<file path="config.mk">
export PLATFORM = ihp-sg13g2
export DESIGN_NAME = cb_seg_hs_flat
export DESIGN_NICKNAME = d
export VERILOG_FILES = /design/src/rtl/cb_seg_pkg.sv /design/src/rtl/cb_seg_hs_if.sv /design/src/rtl/crc24b_serial.sv /design/src/rtl/cb_seg_hs.sv /design/src/flat_wrapper.sv
export SDC_FILE = /design/constraint.sdc
export NUM_CORES = 1
export LEC_CHECK = 0
export BUFFER_PORTS_ARGS = -buffer_cell sg13g2_buf_2
export CORE_UTILIZATION = 45
export CTS_CLUSTER_SIZE = 8
export DETAILED_ROUTE_END_ITERATION = 8
export SLEW_MARGIN = 15
export SYNTH_ARGS = -nofsm -noshare
export SYNTH_HDL_FRONTEND = slang
export SYNTH_SLANG_ARGS = --single-unit
</file>
<file path="constraint.sdc">
create_clock -name clk -period 7.6 [get_ports clk]
set_clock_uncertainty 0.15 [all_clocks]
set_input_delay 0.76 -clock clk [delete_from_list [all_inputs] [get_ports clk]]
set_output_delay 0.76 -clock clk [all_outputs]
set_load 0.01 [all_outputs]
</file>
<file path="src/rtl/cb_seg_pkg.sv">
// Shared constants, FSM state type and K-table step helper for the code block segmenter.
package cb_seg_pkg;
  localparam int          Z_LTE       = 6144;
  localparam int          L_CB        = 24;
  localparam int          K_MIN       = 40;
  localparam logic [23:0] CRC24B_POLY = 24'h800063;

  typedef enum logic [2:0] {
    S_IDLE,
    S_CALC_C,
    S_CALC_K,
    S_CALC_CM,
    S_EMIT
  } seg_state_e;

  // Spacing between consecutive turbo interleaver sizes starting at k.
  function automatic logic [6:0] k_step(input logic [12:0] k);
    if (k < 13'd512)       return 7'd8;
    else if (k < 13'd1024) return 7'd16;
    else if (k < 13'd2048) return 7'd32;
    else                   return 7'd64;
  endfunction
endpackage

</file>
<file path="src/rtl/cb_seg_hs_if.sv">
// Size/data/code-block handshake bundle of cb_seg_hs; slave is the segmenter side.
interface cb_seg_hs_if #(
  parameter int SIZE_W = 16,
  parameter int CIDX_W = 4
);
  logic [SIZE_W-1:0] tb_size_in;
  logic              wreq_size;
  logic              size_ready;
  logic              tb_in;
  logic              wreq_data;
  logic              data_ready;
  logic              cb_ready;
  logic              cb_valid;
  logic              cb_data;
  logic              filling;
  logic              crc;
  logic              start;
  logic              stop;
  logic [12:0]       cb_size;
  logic [CIDX_W-1:0] cb_idx;
  logic              seg_err;

  modport master (
    output tb_size_in, wreq_size, tb_in, wreq_data, cb_ready,
    input  size_ready, data_ready, cb_valid, cb_data, filling, crc,
           start, stop, cb_size, cb_idx, seg_err
  );

  modport slave (
    input  tb_size_in, wreq_size, tb_in, wreq_data, cb_ready,
    output size_ready, data_ready, cb_valid, cb_data, filling, crc,
           start, stop, cb_size, cb_idx, seg_err
  );
endinterface

</file>
<file path="src/rtl/crc24b_serial.sv">
// Bit-serial CRC24B generator with remainder shift-out; only built when CB_SEG_CRC24B_EN is defined.
`ifdef CB_SEG_CRC24B_EN
module crc24b_serial
  import cb_seg_pkg::*;
(
  input  logic        clk,
  input  logic        clr,
  input  logic        en,
  input  logic        shift,
  input  logic        din,
  output logic [23:0] rem
);
  logic [23:0] cur;
  logic        fb;

  // clr restarts from zero in the same cycle as the first bit of a block
  assign cur = clr ? '0 : rem;
  assign fb  = cur[23] ^ din;

  always_ff @(posedge clk) begin
    if (en)         rem <= {cur[22:0], 1'b0} ^ (fb ? CRC24B_POLY : '0);
    else if (shift) rem <= {cur[22:0], 1'b0};
    else if (clr)   rem <= '0;
  end
endmodule
`endif

</file>
<file path="src/rtl/cb_seg_hs.sv">
// Flow-controlled LTE code block segmenter: sizes C/K+/K-/C-/F, then streams filler, data and CB CRC.
// Optional CB_SEG_CRC24B_EN builds the CRC24B generator; otherwise CRC-phase bits are emitted as 0.
module cb_seg_hs
  import cb_seg_pkg::*;
#(
  parameter int Z      = Z_LTE,
  parameter int L_CRC  = L_CB,
  parameter int SIZE_W = 16,
  parameter int MAX_B  = 61440,
  parameter int CIDX_W = 4
) (
  input logic        clk,
  input logic        reset,
  cb_seg_hs_if.slave bus
);
  localparam logic [19:0] Z_W     = 20'(Z);
  localparam logic [19:0] ZL_STEP = 20'(Z - L_CRC);
  localparam logic [19:0] MAX_B_W = 20'(MAX_B);
  localparam logic [12:0] L_W     = 13'(L_CRC);

  seg_state_e state, state_nx;

  logic [19:0]       b_reg, acc, bp, ck, diff;
  logic [CIDX_W-1:0] c_cnt, c_m, r_idx;
  logic              multi, done_gen;
  logic [12:0]       k, kp, km, dk, f_len, pos;

  logic [19:0] b_in;
  logic        size_bad, size_acc, c_done, k_done, cm_done;
  logic [12:0] k_dn_step, kr, data_end, f_r;
  logic        ph_fill, ph_crc, ph_data, load_ok, gen, produce, last_bit, last_cb;
  logic        crc_bit;

  assign b_in      = 20'(bus.tb_size_in);
  assign size_bad  = (b_in == '0) || (b_in > MAX_B_W);
  assign size_acc  = (state == S_IDLE) && bus.wreq_size;
  assign c_done    = (b_reg <= Z_W) || (acc >= b_reg);
  assign k_done    = ck >= bp;
  assign cm_done   = !multi || (diff < 20'(dk));
  assign k_dn_step = 13'(k_step(k - 13'd1));

  assign kr       = (r_idx < c_m) ? km : kp;
  assign data_end = multi ? kr - L_W : kr;
  assign f_r      = (r_idx == '0) ? f_len : '0;
  assign ph_fill  = pos < f_r;
  assign ph_crc   = pos >= data_end;
  assign ph_data  = !ph_fill && !ph_crc;
  assign load_ok  = !bus.cb_valid || bus.cb_ready;
  assign gen      = (state == S_EMIT) && !done_gen && load_ok;
  assign produce  = gen && (!ph_data || bus.wreq_data);
  assign last_bit = pos == kr - 13'd1;
  assign last_cb  = r_idx == c_cnt - 1'b1;

  assign bus.data_ready = gen && ph_data;
  assign bus.size_ready = state == S_IDLE;

`ifdef CB_SEG_CRC24B_EN
  logic [23:0] crc_rem;

  crc24b_serial u_crc (
    .clk   (clk),
    .clr   (produce && (pos == '0)),
    .en    (produce && !ph_crc),
    .shift (produce && ph_crc),
    .din   (ph_data && bus.tb_in),
    .rem   (crc_rem)
  );
  assign crc_bit = crc_rem[23];
`else
  assign crc_bit = 1'b0;
`endif

  always_comb begin
    state_nx = state;
    case (state)
      S_IDLE:    if (bus.wreq_size && !size_bad) state_nx = S_CALC_C;
      S_CALC_C:  if (c_done)                     state_nx = S_CALC_K;
      S_CALC_K:  if (k_done)                     state_nx = S_CALC_CM;
      S_CALC_CM: if (cm_done)                    state_nx = S_EMIT;
      S_EMIT:    if (done_gen && load_ok)        state_nx = S_IDLE;
      default:                                   state_nx = S_IDLE;
    endcase
  end

  // Control and output register: the only state touched by reset
  always_ff @(posedge clk) begin
    if (!reset) begin
      state        <= S_IDLE;
      bus.seg_err  <= 1'b0;
      bus.cb_valid <= 1'b0;
      bus.cb_data  <= 1'b0;
      bus.filling  <= 1'b0;
      bus.crc      <= 1'b0;
      bus.start    <= 1'b0;
      bus.stop     <= 1'b0;
      bus.cb_size  <= '0;
      bus.cb_idx   <= '0;
      pos          <= '0;
      r_idx        <= '0;
      done_gen     <= 1'b0;
    end else begin
      state       <= state_nx;
      bus.seg_err <= size_acc && size_bad;
      if (state == S_CALC_CM) begin
        pos      <= '0;
        r_idx    <= '0;
        done_gen <= 1'b0;
      end
      if ((state == S_EMIT) && load_ok) bus.cb_valid <= produce;
      if (produce) begin
        bus.cb_data <= ph_data ? bus.tb_in : (ph_crc && crc_bit);
        bus.filling <= ph_fill;
        bus.crc     <= ph_crc;
        bus.start   <= pos == '0;
        bus.stop    <= last_bit;
        bus.cb_size <= kr;
        bus.cb_idx  <= r_idx;
        if (last_bit) begin
          pos   <= '0;
          r_idx <= r_idx + 1'b1;
          if (last_cb) done_gen <= 1'b1;
        end else begin
          pos <= pos + 13'd1;
        end
      end
    end
  end

  // Segmentation arithmetic: every term is (re)loaded on entry to the state that uses it
  always_ff @(posedge clk) begin
    case (state)
      S_IDLE: if (bus.wreq_size) begin
        b_reg <= b_in;
        acc   <= '0;
        c_cnt <= '0;
      end
      S_CALC_C: begin
        if (b_reg <= Z_W) begin
          c_cnt <= CIDX_W'(1);
          multi <= 1'b0;
          bp    <= b_reg;
          ck    <= 20'(K_MIN);
          k     <= 13'(K_MIN);
        end else if (acc >= b_reg) begin
          multi <= 1'b1;
          bp    <= b_reg + 20'(c_cnt) * 20'(L_CRC);
          ck    <= 20'(c_cnt) * 20'(K_MIN);
          k     <= 13'(K_MIN);
        end else begin
          acc   <= acc + ZL_STEP;
          c_cnt <= c_cnt + 1'b1;
        end
      end
      S_CALC_K: begin
        if (k_done) begin
          kp   <= k;
          diff <= ck - bp;
          c_m  <= '0;
          dk   <= multi ? k_dn_step : '0;
          km   <= multi ? k - k_dn_step : '0;
        end else begin
          k  <= k + 13'(k_step(k));
          ck <= ck + 20'(c_cnt) * 20'(k_step(k));
        end
      end
      S_CALC_CM: begin
        // C*K+ - B' minus C- steps of (K+ - K-) leaves exactly the filler count F
        if (cm_done) f_len <= diff[12:0];
        else begin
          diff <= diff - 20'(dk);
          c_m  <= c_m + 1'b1;
        end
      end
      default: ;
    endcase
  end
endmodule

</file>
<file path="src/flat_wrapper.sv">
// flat-port wrapper written by rule: the top's interface ports become plain ports
module cb_seg_hs_flat import cb_seg_pkg::*;
#(
  parameter int Z      = Z_LTE,
  parameter int L_CRC  = L_CB,
  parameter int SIZE_W = 16,
  parameter int MAX_B  = 61440,
  parameter int CIDX_W = 4
)
  (clk, reset, bus_tb_size_in, bus_wreq_size, bus_tb_in, bus_wreq_data, bus_cb_ready, bus_size_ready, bus_data_ready, bus_cb_valid, bus_cb_data, bus_filling, bus_crc, bus_start, bus_stop, bus_cb_size, bus_cb_idx, bus_seg_err);
  cb_seg_hs_if #(.SIZE_W(SIZE_W), .CIDX_W(CIDX_W)) bus_i ();
  input logic clk;
  input logic reset;
  input wire logic [$bits(bus_i.tb_size_in)-1:0] bus_tb_size_in;
  input wire logic [$bits(bus_i.wreq_size)-1:0] bus_wreq_size;
  input wire logic [$bits(bus_i.tb_in)-1:0] bus_tb_in;
  input wire logic [$bits(bus_i.wreq_data)-1:0] bus_wreq_data;
  input wire logic [$bits(bus_i.cb_ready)-1:0] bus_cb_ready;
  output wire logic [$bits(bus_i.size_ready)-1:0] bus_size_ready;
  output wire logic [$bits(bus_i.data_ready)-1:0] bus_data_ready;
  output wire logic [$bits(bus_i.cb_valid)-1:0] bus_cb_valid;
  output wire logic [$bits(bus_i.cb_data)-1:0] bus_cb_data;
  output wire logic [$bits(bus_i.filling)-1:0] bus_filling;
  output wire logic [$bits(bus_i.crc)-1:0] bus_crc;
  output wire logic [$bits(bus_i.start)-1:0] bus_start;
  output wire logic [$bits(bus_i.stop)-1:0] bus_stop;
  output wire logic [$bits(bus_i.cb_size)-1:0] bus_cb_size;
  output wire logic [$bits(bus_i.cb_idx)-1:0] bus_cb_idx;
  output wire logic [$bits(bus_i.seg_err)-1:0] bus_seg_err;
  assign bus_i.tb_size_in = bus_tb_size_in;
  assign bus_i.wreq_size = bus_wreq_size;
  assign bus_i.tb_in = bus_tb_in;
  assign bus_i.wreq_data = bus_wreq_data;
  assign bus_i.cb_ready = bus_cb_ready;
  assign bus_size_ready = bus_i.size_ready;
  assign bus_data_ready = bus_i.data_ready;
  assign bus_cb_valid = bus_i.cb_valid;
  assign bus_cb_data = bus_i.cb_data;
  assign bus_filling = bus_i.filling;
  assign bus_crc = bus_i.crc;
  assign bus_start = bus_i.start;
  assign bus_stop = bus_i.stop;
  assign bus_cb_size = bus_i.cb_size;
  assign bus_cb_idx = bus_i.cb_idx;
  assign bus_seg_err = bus_i.seg_err;
  cb_seg_hs #(.Z(Z), .L_CRC(L_CRC), .SIZE_W(SIZE_W), .MAX_B(MAX_B), .CIDX_W(CIDX_W)) u_core (.clk(clk), .reset(reset), .bus(bus_i));
endmodule
</file>
After elaboration in Yosys (flattened, before gate mapping)
Index checks and enable logic that the tools add are counted. W data, S select, Z words.

Register bits: 215. Bits of input ports: 22. Output and inout bits: 26. Word-level logic and storage cells: 171.

Add/sub/neg operators: 15. Multiply operators: 3. Order comparisons: 14. Eq/ne operators: 18. Multiplexer cells: 53. Reduce and logical (&&, ||, !) cells: 40.

Operator list (count): $mux W20 (9); $pmux W20 S2 (3); $mux W13 (9); $mux W7 (8); $mux W4 (8); $lt A13 B10 Y1 const B (2); $lt A13 B11 Y1 const B (2); $lt A13 B12 Y1 const B (2); $pmux W13 S2 (1); $sub A13 B1 Y13 const B (2); $add A20 B11 Y20 (1); $add A20 B13 Y20 const B (1); $ge A20 B16 Y1 (1); $ge A20 B20 Y1 (1); $logic_not A20 Y1 (1); $lt A20 B13 Y1 (1); $sub A20 B13 Y20 (1); $sub A20 B20 Y20 (1); $add A16 B9 Y17 (1); $gt A16 B16 Y1 const B (1); $le A16 B13 Y1 const B (1); $mux W16 (1); $pmux W4 S2 (2); $mux W3 (5); 34 further kinds (78).

Longest topological paths before layout
Gate-level depths: netlist of the first run.

Depth in word-level cells: 11. Depth in mapped cells: 20. Gate-level depth less buffers: 13.

Worst setup path before layout of the first run
Ideal clock, no wire load.

Kind: register -> output. Start: register u_core.c_m[2]. End: output port bus_data_ready. Data arrival time: 1885 ps. Required time: 6690 ps. Slack: 4805 ps. Stages on the path, launching flop included: 15. Path buffers: 3. Path through: dfrbpq_1 -> nand2b_2 -> nand4_1 -> and3_1 -> buf_4 -> o21ai_1 -> and2_1 -> buf_4 -> mux2_1 -> a221oi_1 -> o21ai_1 -> a21o_1 -> a221oi_1 -> buf_2 -> nor2_1.

Cells in the longest elaborated chain, start to end: 8.

Ends and longest elaborated chain: start: declaration (RTL line cb_seg_hs.sv:24) `logic [CIDX_W-1:0] c_cnt, c_m, r_idx;`; start signal: assignment (RTL line cb_seg_hs.sv:171) `c_m <= c_m + 1'b1;`; $lt A4 B4 Y1 * (RTL line cb_seg_hs.sv:42) `assign kr = (r_idx < c_m) ? km : kp;`; $mux W13 * (RTL line cb_seg_hs.sv:42); $sub A13 B5 Y13 (RTL line cb_seg_hs.sv:43) `assign data_end = multi ? kr - L_W : kr;`; $mux W13 * (RTL line cb_seg_hs.sv:43); $ge A13 B13 Y1 * (RTL line cb_seg_hs.sv:46) `assign ph_crc = pos >= data_end;`; $logic_not A1 Y1 * (RTL line cb_seg_hs.sv:47) `assign ph_data = !ph_fill && !ph_crc;`; $logic_and A1 B1 Y1 * (RTL line cb_seg_hs.sv:47); $logic_and A1 B1 Y1 * (RTL line cb_seg_hs.sv:54) `assign bus.data_ready = gen && ph_data;`; end: declaration (RTL line flat_wrapper.sv:20) `output wire logic [$bits(bus_i.data_ready)-1:0] bus_data_ready;`.

Every way passes the cells marked *; elsewhere a longest branch is shown, timed or not.

Worst setup path after layout of the first run
Same ends and word-level chain as after synthesis.

==> results of run 1 <==
[worst max path at each step]
stage | to | slack [ns] | cells past startpoint
after floorplan | bus_data_ready | 4.80 | 14
after global placement | u_core.bus.cb_size[10]$_SDFFE_PN0P_ | 4.18 | 19
after detailed placement | u_core.bus.cb_size[8]$_SDFFE_PN0P_ | 4.03 | 19
after CTS | bus_data_ready | 3.79 | 14
after global routing | bus_data_ready | 3.52 | 14
final | bus_data_ready | 3.82 | 14
[metrics by stage]
stage	hold slack [ns]	worst slack [ns]	util
2_1_floorplan	0.1041	4.805	-
3_3_place_gp	0.1157	4.179	0.4844
3_5_place_dp	0.1163	4.028	0.4844
4_1_cts	0.1248	3.794	0.5159
5_1_grt	0.1408	3.516	0.5159
6_report	0.1217	3.816	0.5159
[cells in the final DEF, fill, tap and decap left out, types with 9 or more instances in the layout]
cell and instances:
a21o_1 22, a21oi_1 88, a221oi_1 22, a22oi_1 33, and2_1 38, buf_1 92, buf_16 16, buf_2 44
buf_8 33, dfrbpq_1 185, inv_1 101, mux2_1 58, nand2_1 149, nand2b_1 44, nand3_1 72, nand3b_1 9
nand4_1 23, nor2_1 129, nor2b_1 36, nor3_1 53, nor4_1 24, o21ai_1 203, or2_1 20, or4_1 11
tiehi 185, xnor2_1 68, xor2_1 22
[area by class of cell]
cell class | count | area share
clock buffer | 49 | 0.05958
clock inverter | 7 | 0.001509
inverter | 96 | 0.02084
multi-input combinational | 1160 | 0.4628
sequential | 185 | 0.3590
tie | 188 | 0.05404
timing repair buffer | 136 | 0.04226
[logic make-up (layout without fill, tap and decap cells)]
family | Yosys count | count (layout) | share of synthesized area
buf+inv | 243 | 288 | 0.07837
simple gates | 641 | 641 | 0.2523
xor+xnor | 90 | 90 | 0.05799
other cells | 2 | 188 | 0.0006444
flops | 185 | 185 | 0.4023
compound gates | 371 | 371 | 0.1616
mux | 58 | 58 | 0.04672
[routing by layer]
layer,wire [um],track usage
Metal2,22390,0.2143
Metal3,19140,0.1382
Metal4,1862,0.0009049
Metal5,16,0
[power breakdown]
part | switching [mW] | internal (mW)
registers | 0.127 | 1.56
logic | 0.526 | 0.367
clock network | 0.317 | 0.628
[Yosys cell counts, types with 20 or more instances]
| library cell | n |
|---|---|
| or2_1 | 20 |
| buf_2 | 22 |
| nor2_1 | 129 |
| a21o_1 | 22 |
| dfrbpq_1 | 185 |
| nor4_1 | 24 |
| nor2b_1 | 36 |
| xnor2_1 | 68 |
| o21ai_1 | 203 |
| nand4_1 | 23 |
| nor3_1 | 53 |
| a21oi_1 | 88 |
| a221oi_1 | 22 |
| inv_1 | 94 |
| buf_1 | 113 |
| nand2b_1 | 44 |
| and2_1 | 38 |
| mux2_1 | 58 |
| xor2_1 | 22 |
| nand2_1 | 149 |
| nand3_1 | 72 |
| a22oi_1 | 33 |
[worst register-to-register path: cells and delay by family (launching register included)]
kind	cells	stage delay (ns)
simple gates	6	0.78
flops	1	0.22
buf+inv	6	1.02
compound gates	7	1.32
==> report_table.html, run 1 <==
<table>
<tr><th>Metric</th><th>Value</th></tr>
<tr><th colspan="2">Run status</th></tr>
<tr><td>Status</td><td>complete, but fails checks</td></tr>
<tr><td>Failing checks</td><td>max-fanout violations</td></tr>
<tr><th colspan="2">Logic synthesis</th></tr>
<tr><td>Fraction of synthesized cell area taken by the top area cell type</td><td>0.4023</td></tr>
<tr><td>Syn Inst Count</td><td>approximately 1,600</td></tr>
<tr><td>Sequential-to-total area share from yosys stat</td><td>0.4023</td></tr>
<tr><td>Cell area after synthesis</td><td>roughly 23,000 sq um</td></tr>
<tr><td>Dominant register cell in the synthesized netlist</td><td>dfrbpq_1</td></tr>
<tr><td>FF+latch count, synth</td><td>~190</td></tr>
<tr><td>YS warnings</td><td>1</td></tr>
<tr><td>Post-synthesis area per instance</td><td>between 10 and 15 sq um</td></tr>
<tr><td>Cell types with the largest area share after synthesis</td><td>dfrbpq_1 (40%), o21ai_1 (8.2%), nand2_1 (4.8%), mux2_1 (4.7%), xnor2_1 (4.4%)</td></tr>
<tr><td>Top cell type by total area after synthesis</td><td>dfrbpq_1</td></tr>
<tr><td>Cell variety after synth</td><td>37</td></tr>
<tr><th colspan="2">Hold path</th></tr>
<tr><td>Hold EP</td><td>u_core.acc[18]$_SDFFCE_PN0P_</td></tr>
<tr><td>Hold Crit Depth</td><td>1</td></tr>
<tr><td>Hold path start</td><td>u_core.acc[18]$_SDFFCE_PN0P_</td></tr>
<tr><td>Hold crit path type</td><td>flop to flop</td></tr>
<tr><th colspan="2">Timing</th></tr>
<tr><td>Number of slew-limit violations in the final report</td><td>0</td></tr>
<tr><td>Crit share post-route</td><td>0.4979</td></tr>
<tr><td>Count of endpoints failing setup in the final report</td><td>0</td></tr>
<tr><td>Pins over their fanout limit</td><td>1</td></tr>
<tr><td>Setup total negative slack</td><td>0 ns</td></tr>
<tr><td>Time the final worst path needs with I/O delays and setup</td><td>roughly 3.8 ns</td></tr>
<tr><td>Unrepaired setup endpoints after global routing</td><td>false</td></tr>
<tr><td>Slew at the pin with the worst max-slew slack</td><td>0.8783 ns</td></tr>
<tr><td>Maximum clock rate</td><td>approximately 0.26 GHz</td></tr>
<tr><td>Final number of hold-violating endpoints</td><td>0</td></tr>
<tr><td>Remaining max-slew budget at the tightest pin</td><td>0.6497</td></tr>
<tr><th colspan="2">Job</th></tr>
<tr><td>Max_cap viols</td><td>0</td></tr>
<tr><th colspan="2">Die</th></tr>
<tr><td>DIE AREA</td><td>around 67,000 sq um</td></tr>
<tr><td>Tap cell count</td><td>0</td></tr>
<tr><td>Core Area</td><td>around 49,000 sq um</td></tr>
<tr><td>Die outline height</td><td>around 260 um</td></tr>
<tr><td>Number of cell rows</td><td>58</td></tr>
<tr><td>Initial core utilization</td><td>0.4604</td></tr>
<tr><td>DIE WIDTH</td><td>about 260 um</td></tr>
<tr><td>I/O Pins</td><td>48</td></tr>
<tr><th colspan="2">CTS</th></tr>
<tr><td>Num CTS Buffers</td><td>49</td></tr>
<tr><td>Clock sinks</td><td>185</td></tr>
<tr><td>Post-cts resize count</td><td>0</td></tr>
<tr><td>H-tree lvl count</td><td>5</td></tr>
<tr><td>CTS tree</td><td>done</td></tr>
<tr><td>CTS Hold Buffers Added</td><td>0</td></tr>
<tr><td>Post-CTS repair timing setup buffer count</td><td>0</td></tr>
<tr><td>Clock Pin Slew Worst Setup and Hold Paths</td><td>approximately 0.030 ns</td></tr>
<tr><td>Cell chosen for the clock root</td><td>buf_8</td></tr>
<tr><td>Worst skew pair latency</td><td>approximately 0.38 ns</td></tr>
<tr><td>Max clock buf depth</td><td>3</td></tr>
<tr><th colspan="2">Layout</th></tr>
<tr><td>Post-route design area</td><td>25,250 sq um</td></tr>
<tr><td>Number of flip-flops in the largest register</td><td>20</td></tr>
<tr><td>Final std cells w/o fill</td><td>between 1,500 and 2,000</td></tr>
<tr><td>Number of antenna diodes</td><td>0</td></tr>
<tr><td>Final net count</td><td>1,838</td></tr>
<tr><td>Sequential cell area in the final layout</td><td>about 9000 sq um</td></tr>
<tr><td>Filler Cell Count</td><td>roughly 2,900</td></tr>
<tr><td>Area delta synth-&gt;final</td><td>12.07%</td></tr>
<tr><td>Register bank with the most flops</td><td>u_core.diff</td></tr>
<tr><td>Share of post-route cells with drive strength above 1</td><td>0.05931</td></tr>
<tr><td>Area of combinational cells with multiple inputs</td><td>11,680 sq um</td></tr>
<tr><th colspan="2">Worst setup path</th></tr>
<tr><td>CP peak stage delay</td><td>~0.35 ns</td></tr>
<tr><td>Cell repeated most along the worst path</td><td>a221oi_1</td></tr>
<tr><td>Cell-by-cell trace of the critical path</td><td>nand2b_2 &gt; nand4_1 &gt; nand3_1 &gt; buf_1 &gt; nand2_2 &gt; buf_1 &gt; a21o_1 &gt; o21ai_1 &gt; a221oi_1 &gt; a221oi_1 &gt; o21ai_1 &gt; a221oi_1 &gt; nor2_1 &gt; buf_2</td></tr>
<tr><td>FF-to-FF setup slack</td><td>roughly 4.0 ns</td></tr>
<tr><td>First element of the critical path</td><td>u_core.c_m[2]$_SDFFCE_PN0P_</td></tr>
<tr><td>Critical path class</td><td>flop to output pin</td></tr>
<tr><td>Number of buffer and inverter instances along the worst setup path</td><td>3</td></tr>
<tr><td>Worst-path cell with the longest stage delay</td><td>a221oi_1</td></tr>
<tr><td>Worst reg-to-reg path cell count</td><td>19</td></tr>
<tr><td>Data required time of the worst path</td><td>about 6.7 ns</td></tr>
<tr><td>Startpoint type of the worst setup path</td><td>flop</td></tr>
<tr><td>Crit path max-delay family</td><td>compound AO/OA/AOI/OAI gates</td></tr>
<tr><td>Critical path peak fanout</td><td>8</td></tr>
<tr><td>WP data arrival</td><td>between 2 and 3 ns</td></tr>
<tr><td>Launching point of the worst reg2reg path</td><td>u_core.c_m[2]$_SDFFCE_PN0P_</td></tr>
<tr><td>Capturing element type of the critical path</td><td>output pin</td></tr>
<tr><td>FF-to-FF End</td><td>u_core.bus.cb_size[8]$_SDFFE_PN0P_</td></tr>
<tr><th colspan="2">Detailed routing</th></tr>
<tr><td>Drt drc</td><td>0</td></tr>
<tr><td>Detailed Routing Iterations Pass 1</td><td>5</td></tr>
<tr><td>Antenna-violating nets left</td><td>0</td></tr>
<tr><td>Via-per-instance ratio</td><td>6.136</td></tr>
<tr><td>Post-detailed-route wirelength per cell</td><td>roughly 24 um</td></tr>
<tr><td>1st-iter DRT viols</td><td>approximately 730</td></tr>
<tr><td>DRT Wirelength</td><td>43,400 um</td></tr>
<tr><td>Vias post-DR</td><td>around 11,000</td></tr>
<tr><th colspan="2">Place</th></tr>
<tr><td>Placement-stage cell area</td><td>about 24,000 sq um</td></tr>
<tr><td>Half-perimeter wire length after detailed placement</td><td>34,210 um</td></tr>
<tr><td>Placed Cells</td><td>approximately 1,800</td></tr>
<tr><td>Weighted congestion reported at the end of routability-driven placement</td><td>between 0.4 and 0.5</td></tr>
<tr><td>Buffers on Ports</td><td>44</td></tr>
<tr><th colspan="2">Global route</th></tr>
<tr><td>Global-route congestion overflow total</td><td>0</td></tr>
<tr><td>Pin count of the biggest net entering global routing</td><td>17</td></tr>
<tr><td>Global-route usage over all layers</td><td>0.08653</td></tr>
<tr><td>Global-route wire length before repair</td><td>69,750 um</td></tr>
<tr><td>Number of global-route vias before repair</td><td>around 11,000</td></tr>
<tr><td>Number of antenna violations at the first check in global routing</td><td>0</td></tr>
<tr><th colspan="2">Pwr</th></tr>
<tr><td>IR drop worst, VDD</td><td>5.921 mV</td></tr>
<tr><td>Cell area power density</td><td>between 100 and 150 nW/um^2</td></tr>
<tr><td>Post-route total power</td><td>roughly 3.5 mW</td></tr>
<tr><td>Leakage power</td><td>roughly 1600 nW</td></tr>
</table>
Power figures use the tool's default switching activity.
==> run 2: changes to the inputs <==
- clock period: 7.6 -> 3.2 ns (I/O delays scaled with it)
==> run 2 against run 1 <==
  * The flow still finishes with violations (max-fanout violations)
  * Sequential share of layout area is 0.91 points lower
  * Register-to-register slack lost 3.8 ns
  * Power increased by 140%
  * Sequential power up 140%
  * Cell count increased by 3.0%
  * Setup slack got worse by 3.7 ns
  * Cell area grew 2.6%
  * Non-clock buffer count grew 55
  * Via count grew 1.9%
  * Worst hold slack worse by 0.044 ns
==> report_table.html, run 2 (synthesized netlist as in run 1, its figures left out) <==
<table>
<tr><th>Metric</th><th>Value</th></tr>
<tr><th colspan="2">Run status</th></tr>
<tr><td>Status</td><td>complete, but fails checks</td></tr>
<tr><td>Failing checks</td><td>max-fanout violations</td></tr>
<tr><th colspan="2">CTS</th></tr>
<tr><td>Num CTS Buffers</td><td>49</td></tr>
<tr><td>H-tree lvl count</td><td>5</td></tr>
<tr><td>Worst skew pair latency</td><td>between 0.3 and 0.4 ns</td></tr>
<tr><td>CTS tree</td><td>done</td></tr>
<tr><td>Clock Pin Slew Worst Setup and Hold Paths</td><td>0.03 ns</td></tr>
<tr><td>Clock sinks</td><td>between 150 and 200</td></tr>
<tr><td>Max clock buf depth</td><td>3</td></tr>
<tr><td>Cell chosen for the clock root</td><td>buf_8</td></tr>
<tr><th colspan="2">Die</th></tr>
<tr><td>I/O Pins</td><td>48</td></tr>
<tr><td>DIE AREA</td><td>66,950 sq um</td></tr>
<tr><td>Initial core utilization</td><td>0.4604</td></tr>
<tr><td>Die outline height</td><td>around 260 um</td></tr>
<tr><td>DIE WIDTH</td><td>258.7 um</td></tr>
<tr><td>Number of cell rows</td><td>58</td></tr>
<tr><td>Tap cell count</td><td>0</td></tr>
<tr><td>Core Area</td><td>about 49,000 sq um</td></tr>
<tr><th colspan="2">Pwr</th></tr>
<tr><td>Leakage power</td><td>~1600 nW</td></tr>
<tr><td>IR drop worst, VDD</td><td>~9.2 mV</td></tr>
<tr><td>Cell area power density</td><td>325.8 nW/um^2</td></tr>
<tr><th colspan="2">Global route</th></tr>
<tr><td>Global-route wire length before repair</td><td>70,700 um</td></tr>
<tr><td>Global-route usage over all layers</td><td>0.08771</td></tr>
<tr><td>Number of global-route vias before repair</td><td>11,330</td></tr>
<tr><td>Number of antenna violations at the first check in global routing</td><td>0</td></tr>
<tr><td>Pin count of the biggest net entering global routing</td><td>17</td></tr>
<tr><td>Global-route congestion overflow total</td><td>0</td></tr>
<tr><th colspan="2">Place</th></tr>
<tr><td>Placed Cells</td><td>approximately 1,800</td></tr>
<tr><td>Buffers on Ports</td><td>44</td></tr>
<tr><td>Weighted congestion reported at the end of routability-driven placement</td><td>approximately 0.50</td></tr>
<tr><td>Half-perimeter wire length after detailed placement</td><td>34,440 um</td></tr>
<tr><td>Placement-stage cell area</td><td>around 24,000 sq um</td></tr>
<tr><td>Setup Slack @ Placement</td><td>between 0.08 and 0.09 ns</td></tr>
<tr><th colspan="2">Hold path</th></tr>
<tr><td>Hold path start</td><td>bus_cb_ready</td></tr>
<tr><td>Hold EP</td><td>u_core.bus.cb_valid$_SDFFE_PN0P_</td></tr>
<tr><td>Hold crit path type</td><td>input pin to flop</td></tr>
<tr><td>Hold Crit Depth</td><td>4</td></tr>
<tr><th colspan="2">Layout</th></tr>
<tr><td>Final std cells w/o fill</td><td>1,876</td></tr>
<tr><td>Number of flip-flops in the largest register</td><td>20</td></tr>
<tr><td>Share of post-route cells with drive strength above 1</td><td>0.07090</td></tr>
<tr><td>Number of antenna diodes</td><td>0</td></tr>
<tr><td>Commonest non-fill, non-tap cell in the layout</td><td>o21ai_1</td></tr>
<tr><td>Register bank with the most flops</td><td>u_core.diff</td></tr>
<tr><td>Final net count</td><td>roughly 1,900</td></tr>
<tr><td>Top library cells by usage in the layout, fill and taps aside</td><td>o21ai_1 (203), tiehi (185), dfrbpq_1 (183), nand2_1 (149), nor2_1 (128)</td></tr>
<tr><td>Share of the core filled with cells in the final layout</td><td>0.5296</td></tr>
<tr><td>Area delta synth-&gt;final</td><td>15.04%</td></tr>
<tr><td>Post-route design area</td><td>approximately 26,000 sq um</td></tr>
<tr><th colspan="2">Worst setup path</th></tr>
<tr><td>First element of the critical path</td><td>u_core.r_idx[0]$_SDFF_PN0_</td></tr>
<tr><td>Worst-path cell with the longest stage delay</td><td>dfrbpq_1</td></tr>
<tr><td>Number of buffer and inverter instances along the worst setup path</td><td>8</td></tr>
<tr><td>Crit path max-delay family</td><td>buffers and inverters</td></tr>
<tr><td>WP data arrival</td><td>2.58 ns</td></tr>
<tr><td>Data required time of the worst path</td><td>2.73 ns</td></tr>
<tr><td>CP peak stage delay</td><td>approximately 0.23 ns</td></tr>
<tr><td>Worst reg-to-reg path cell count</td><td>22</td></tr>
<tr><td>Cell repeated most along the worst path</td><td>buf_2</td></tr>
<tr><td>FF-to-FF End</td><td>u_core.bus.cb_size[9]$_SDFFE_PN0P_</td></tr>
<tr><td>Startpoint type of the worst setup path</td><td>flop</td></tr>
<tr><td>FF-to-FF setup slack</td><td>0.19 ns</td></tr>
<tr><td>Capturing element type of the critical path</td><td>output pin</td></tr>
<tr><td>Launching point of the worst reg2reg path</td><td>u_core.r_idx[0]$_SDFF_PN0_</td></tr>
<tr><td>Critical path peak fanout</td><td>8</td></tr>
<tr><td>Critical path class</td><td>flop to output pin</td></tr>
<tr><td>Cell-by-cell trace of the critical path</td><td>inv_4 &gt; nand4_1 &gt; nand3_1 &gt; buf_4 &gt; buf_2 &gt; nand4_1 &gt; a22oi_1 &gt; buf_2 &gt; nand3_1 &gt; buf_4 &gt; xor2_1 &gt; nand2_1 &gt; and4_1 &gt; a221oi_1 &gt; buf_2 &gt; buf_2 &gt; nor2_2 &gt; buf_2</td></tr>
<tr><th colspan="2">Timing</th></tr>
<tr><td>Time the final worst path needs with I/O delays and setup</td><td>just over 3 ns</td></tr>
<tr><td>Maximum clock rate</td><td>about 0.33 GHz</td></tr>
<tr><td>Final worst slack</td><td>between 0.1 and 0.15 ns</td></tr>
<tr><td>Number of slew-limit violations in the final report</td><td>0</td></tr>
<tr><td>Setup total negative slack</td><td>0 ns</td></tr>
<tr><td>Final number of hold-violating endpoints</td><td>0</td></tr>
<tr><td>Remaining max-slew budget at the tightest pin</td><td>0.8087</td></tr>
<tr><td>Count of endpoints failing setup in the final report</td><td>0</td></tr>
<tr><td>Crit share post-route</td><td>0.9541</td></tr>
<tr><td>Slew at the pin with the worst max-slew slack</td><td>roughly 0.48 ns</td></tr>
<tr><td>Pins over their fanout limit</td><td>1</td></tr>
<tr><th colspan="2">Detailed routing</th></tr>
<tr><td>DRT Wirelength</td><td>between 40,000 and 50,000 um</td></tr>
<tr><td>Antenna-violating nets left</td><td>0</td></tr>
<tr><td>Drt drc</td><td>0</td></tr>
<tr><td>1st-iter DRT viols</td><td>659</td></tr>
<tr><td>Total Metal4 wirelength after detailed routing</td><td>around 1800 um</td></tr>
<tr><td>Via-per-instance ratio</td><td>~6.1</td></tr>
<tr><td>Post-detailed-route wirelength per cell</td><td>between 20 and 25 um</td></tr>
<tr><td>Wire length on Metal3</td><td>roughly 19,000 um</td></tr>
<tr><td>Vias post-DR</td><td>11,380</td></tr>
<tr><td>Detailed Routing Iterations Pass 1</td><td>5</td></tr>
<tr><td>Wire length on Metal2</td><td>~23,000 um</td></tr>
<tr><th colspan="2">Job</th></tr>
<tr><td>Max_cap viols</td><td>0</td></tr>
</table>
-- run 2: changes by cell type in the layout (fill, tap and decap cells not counted), moves of 2 or more --
| cell | delta |
|---|---|
| dlygate4sd3_1 | +18 |
| buf_4 | +5 |
| dfrbpq_2 | +2 |
| buf_8 | +2 |
| dfrbpq_1 | -2 |
| buf_1 | +18 |
| buf_2 | +12 |
-- run 2: worst max path at each step --
| stage | end | depth (start not counted) | slack [ns] |
|---|---|---|---|
| 6_report | bus_data_ready | 18 | 0.15 |
| 3_5_place_dp | u_core.pos[10]$_SDFFE_PN0P_ | 16 | 0.09 |
| 5_1_grt | bus_data_ready | 18 | -0.008 |
| 3_3_place_gp | u_core.pos[8]$_SDFFE_PN0P_ | 16 | 0.26 |
| 4_1_cts | bus_data_ready | 17 | 0.01 |
| 2_1_floorplan | u_core.pos[3]$_SDFFE_PN0P_ | 18 | 0.63 |
-- run 2: final cells by class --
class | instances | area (sq um)
multi-input cells | 1160 | 11690
fillers | 2853 | 23020
repair buffers | 191 | 1720
flip-flops and latches | 185 | 9067
tie cells | 188 | 1364
clock buffers | 49 | 1504
clock inverters | 7 | 38.10
inverters | 96 | 529.8
-- run 2: power breakdown --
group          total, mW  internal, mW  switching (mW)
registers           3.99          3.69           0.297
clock network       2.24          1.49           0.746
logic               2.22         0.943            1.27
total               8.44          6.13            2.32
-- run 2: metal layers --
layer	GRT usage	part of all wire
Metal3	0.1402	0.44
Metal4	0.006399	0.041
Metal2	0.2116	0.52
Metal5	0	0
-- run 2: tightest hold or removal path: cells and delay by family --
family / cells / cell delay [ns]
buffers and inverters: 2 / 0.09
AOI/OAI and AO/OA: 2 / 0.14
-- run 2: what timing repair did --
action / 4_1_cts / 5_1_grt
pin swaps: 4 / 6
resized for setup: 0 / 12
setup endpoints to repair: 1 / 33
hold buffers: 18 / 0
gates cloned: 0 / 0
endpoints found under the hold margin: 17 / 0
setup buffers: 10 / 5
-- run 2: per-stage QoR --
step	power (mW)	hold slack [ns]
global placement	6.076	0.1156
CTS	8.428	0.04186
floorplan	5.656	0.1041
detailed placement	6.128	0.1169
global route	8.873	0.06968
finish	8.444	0.07786
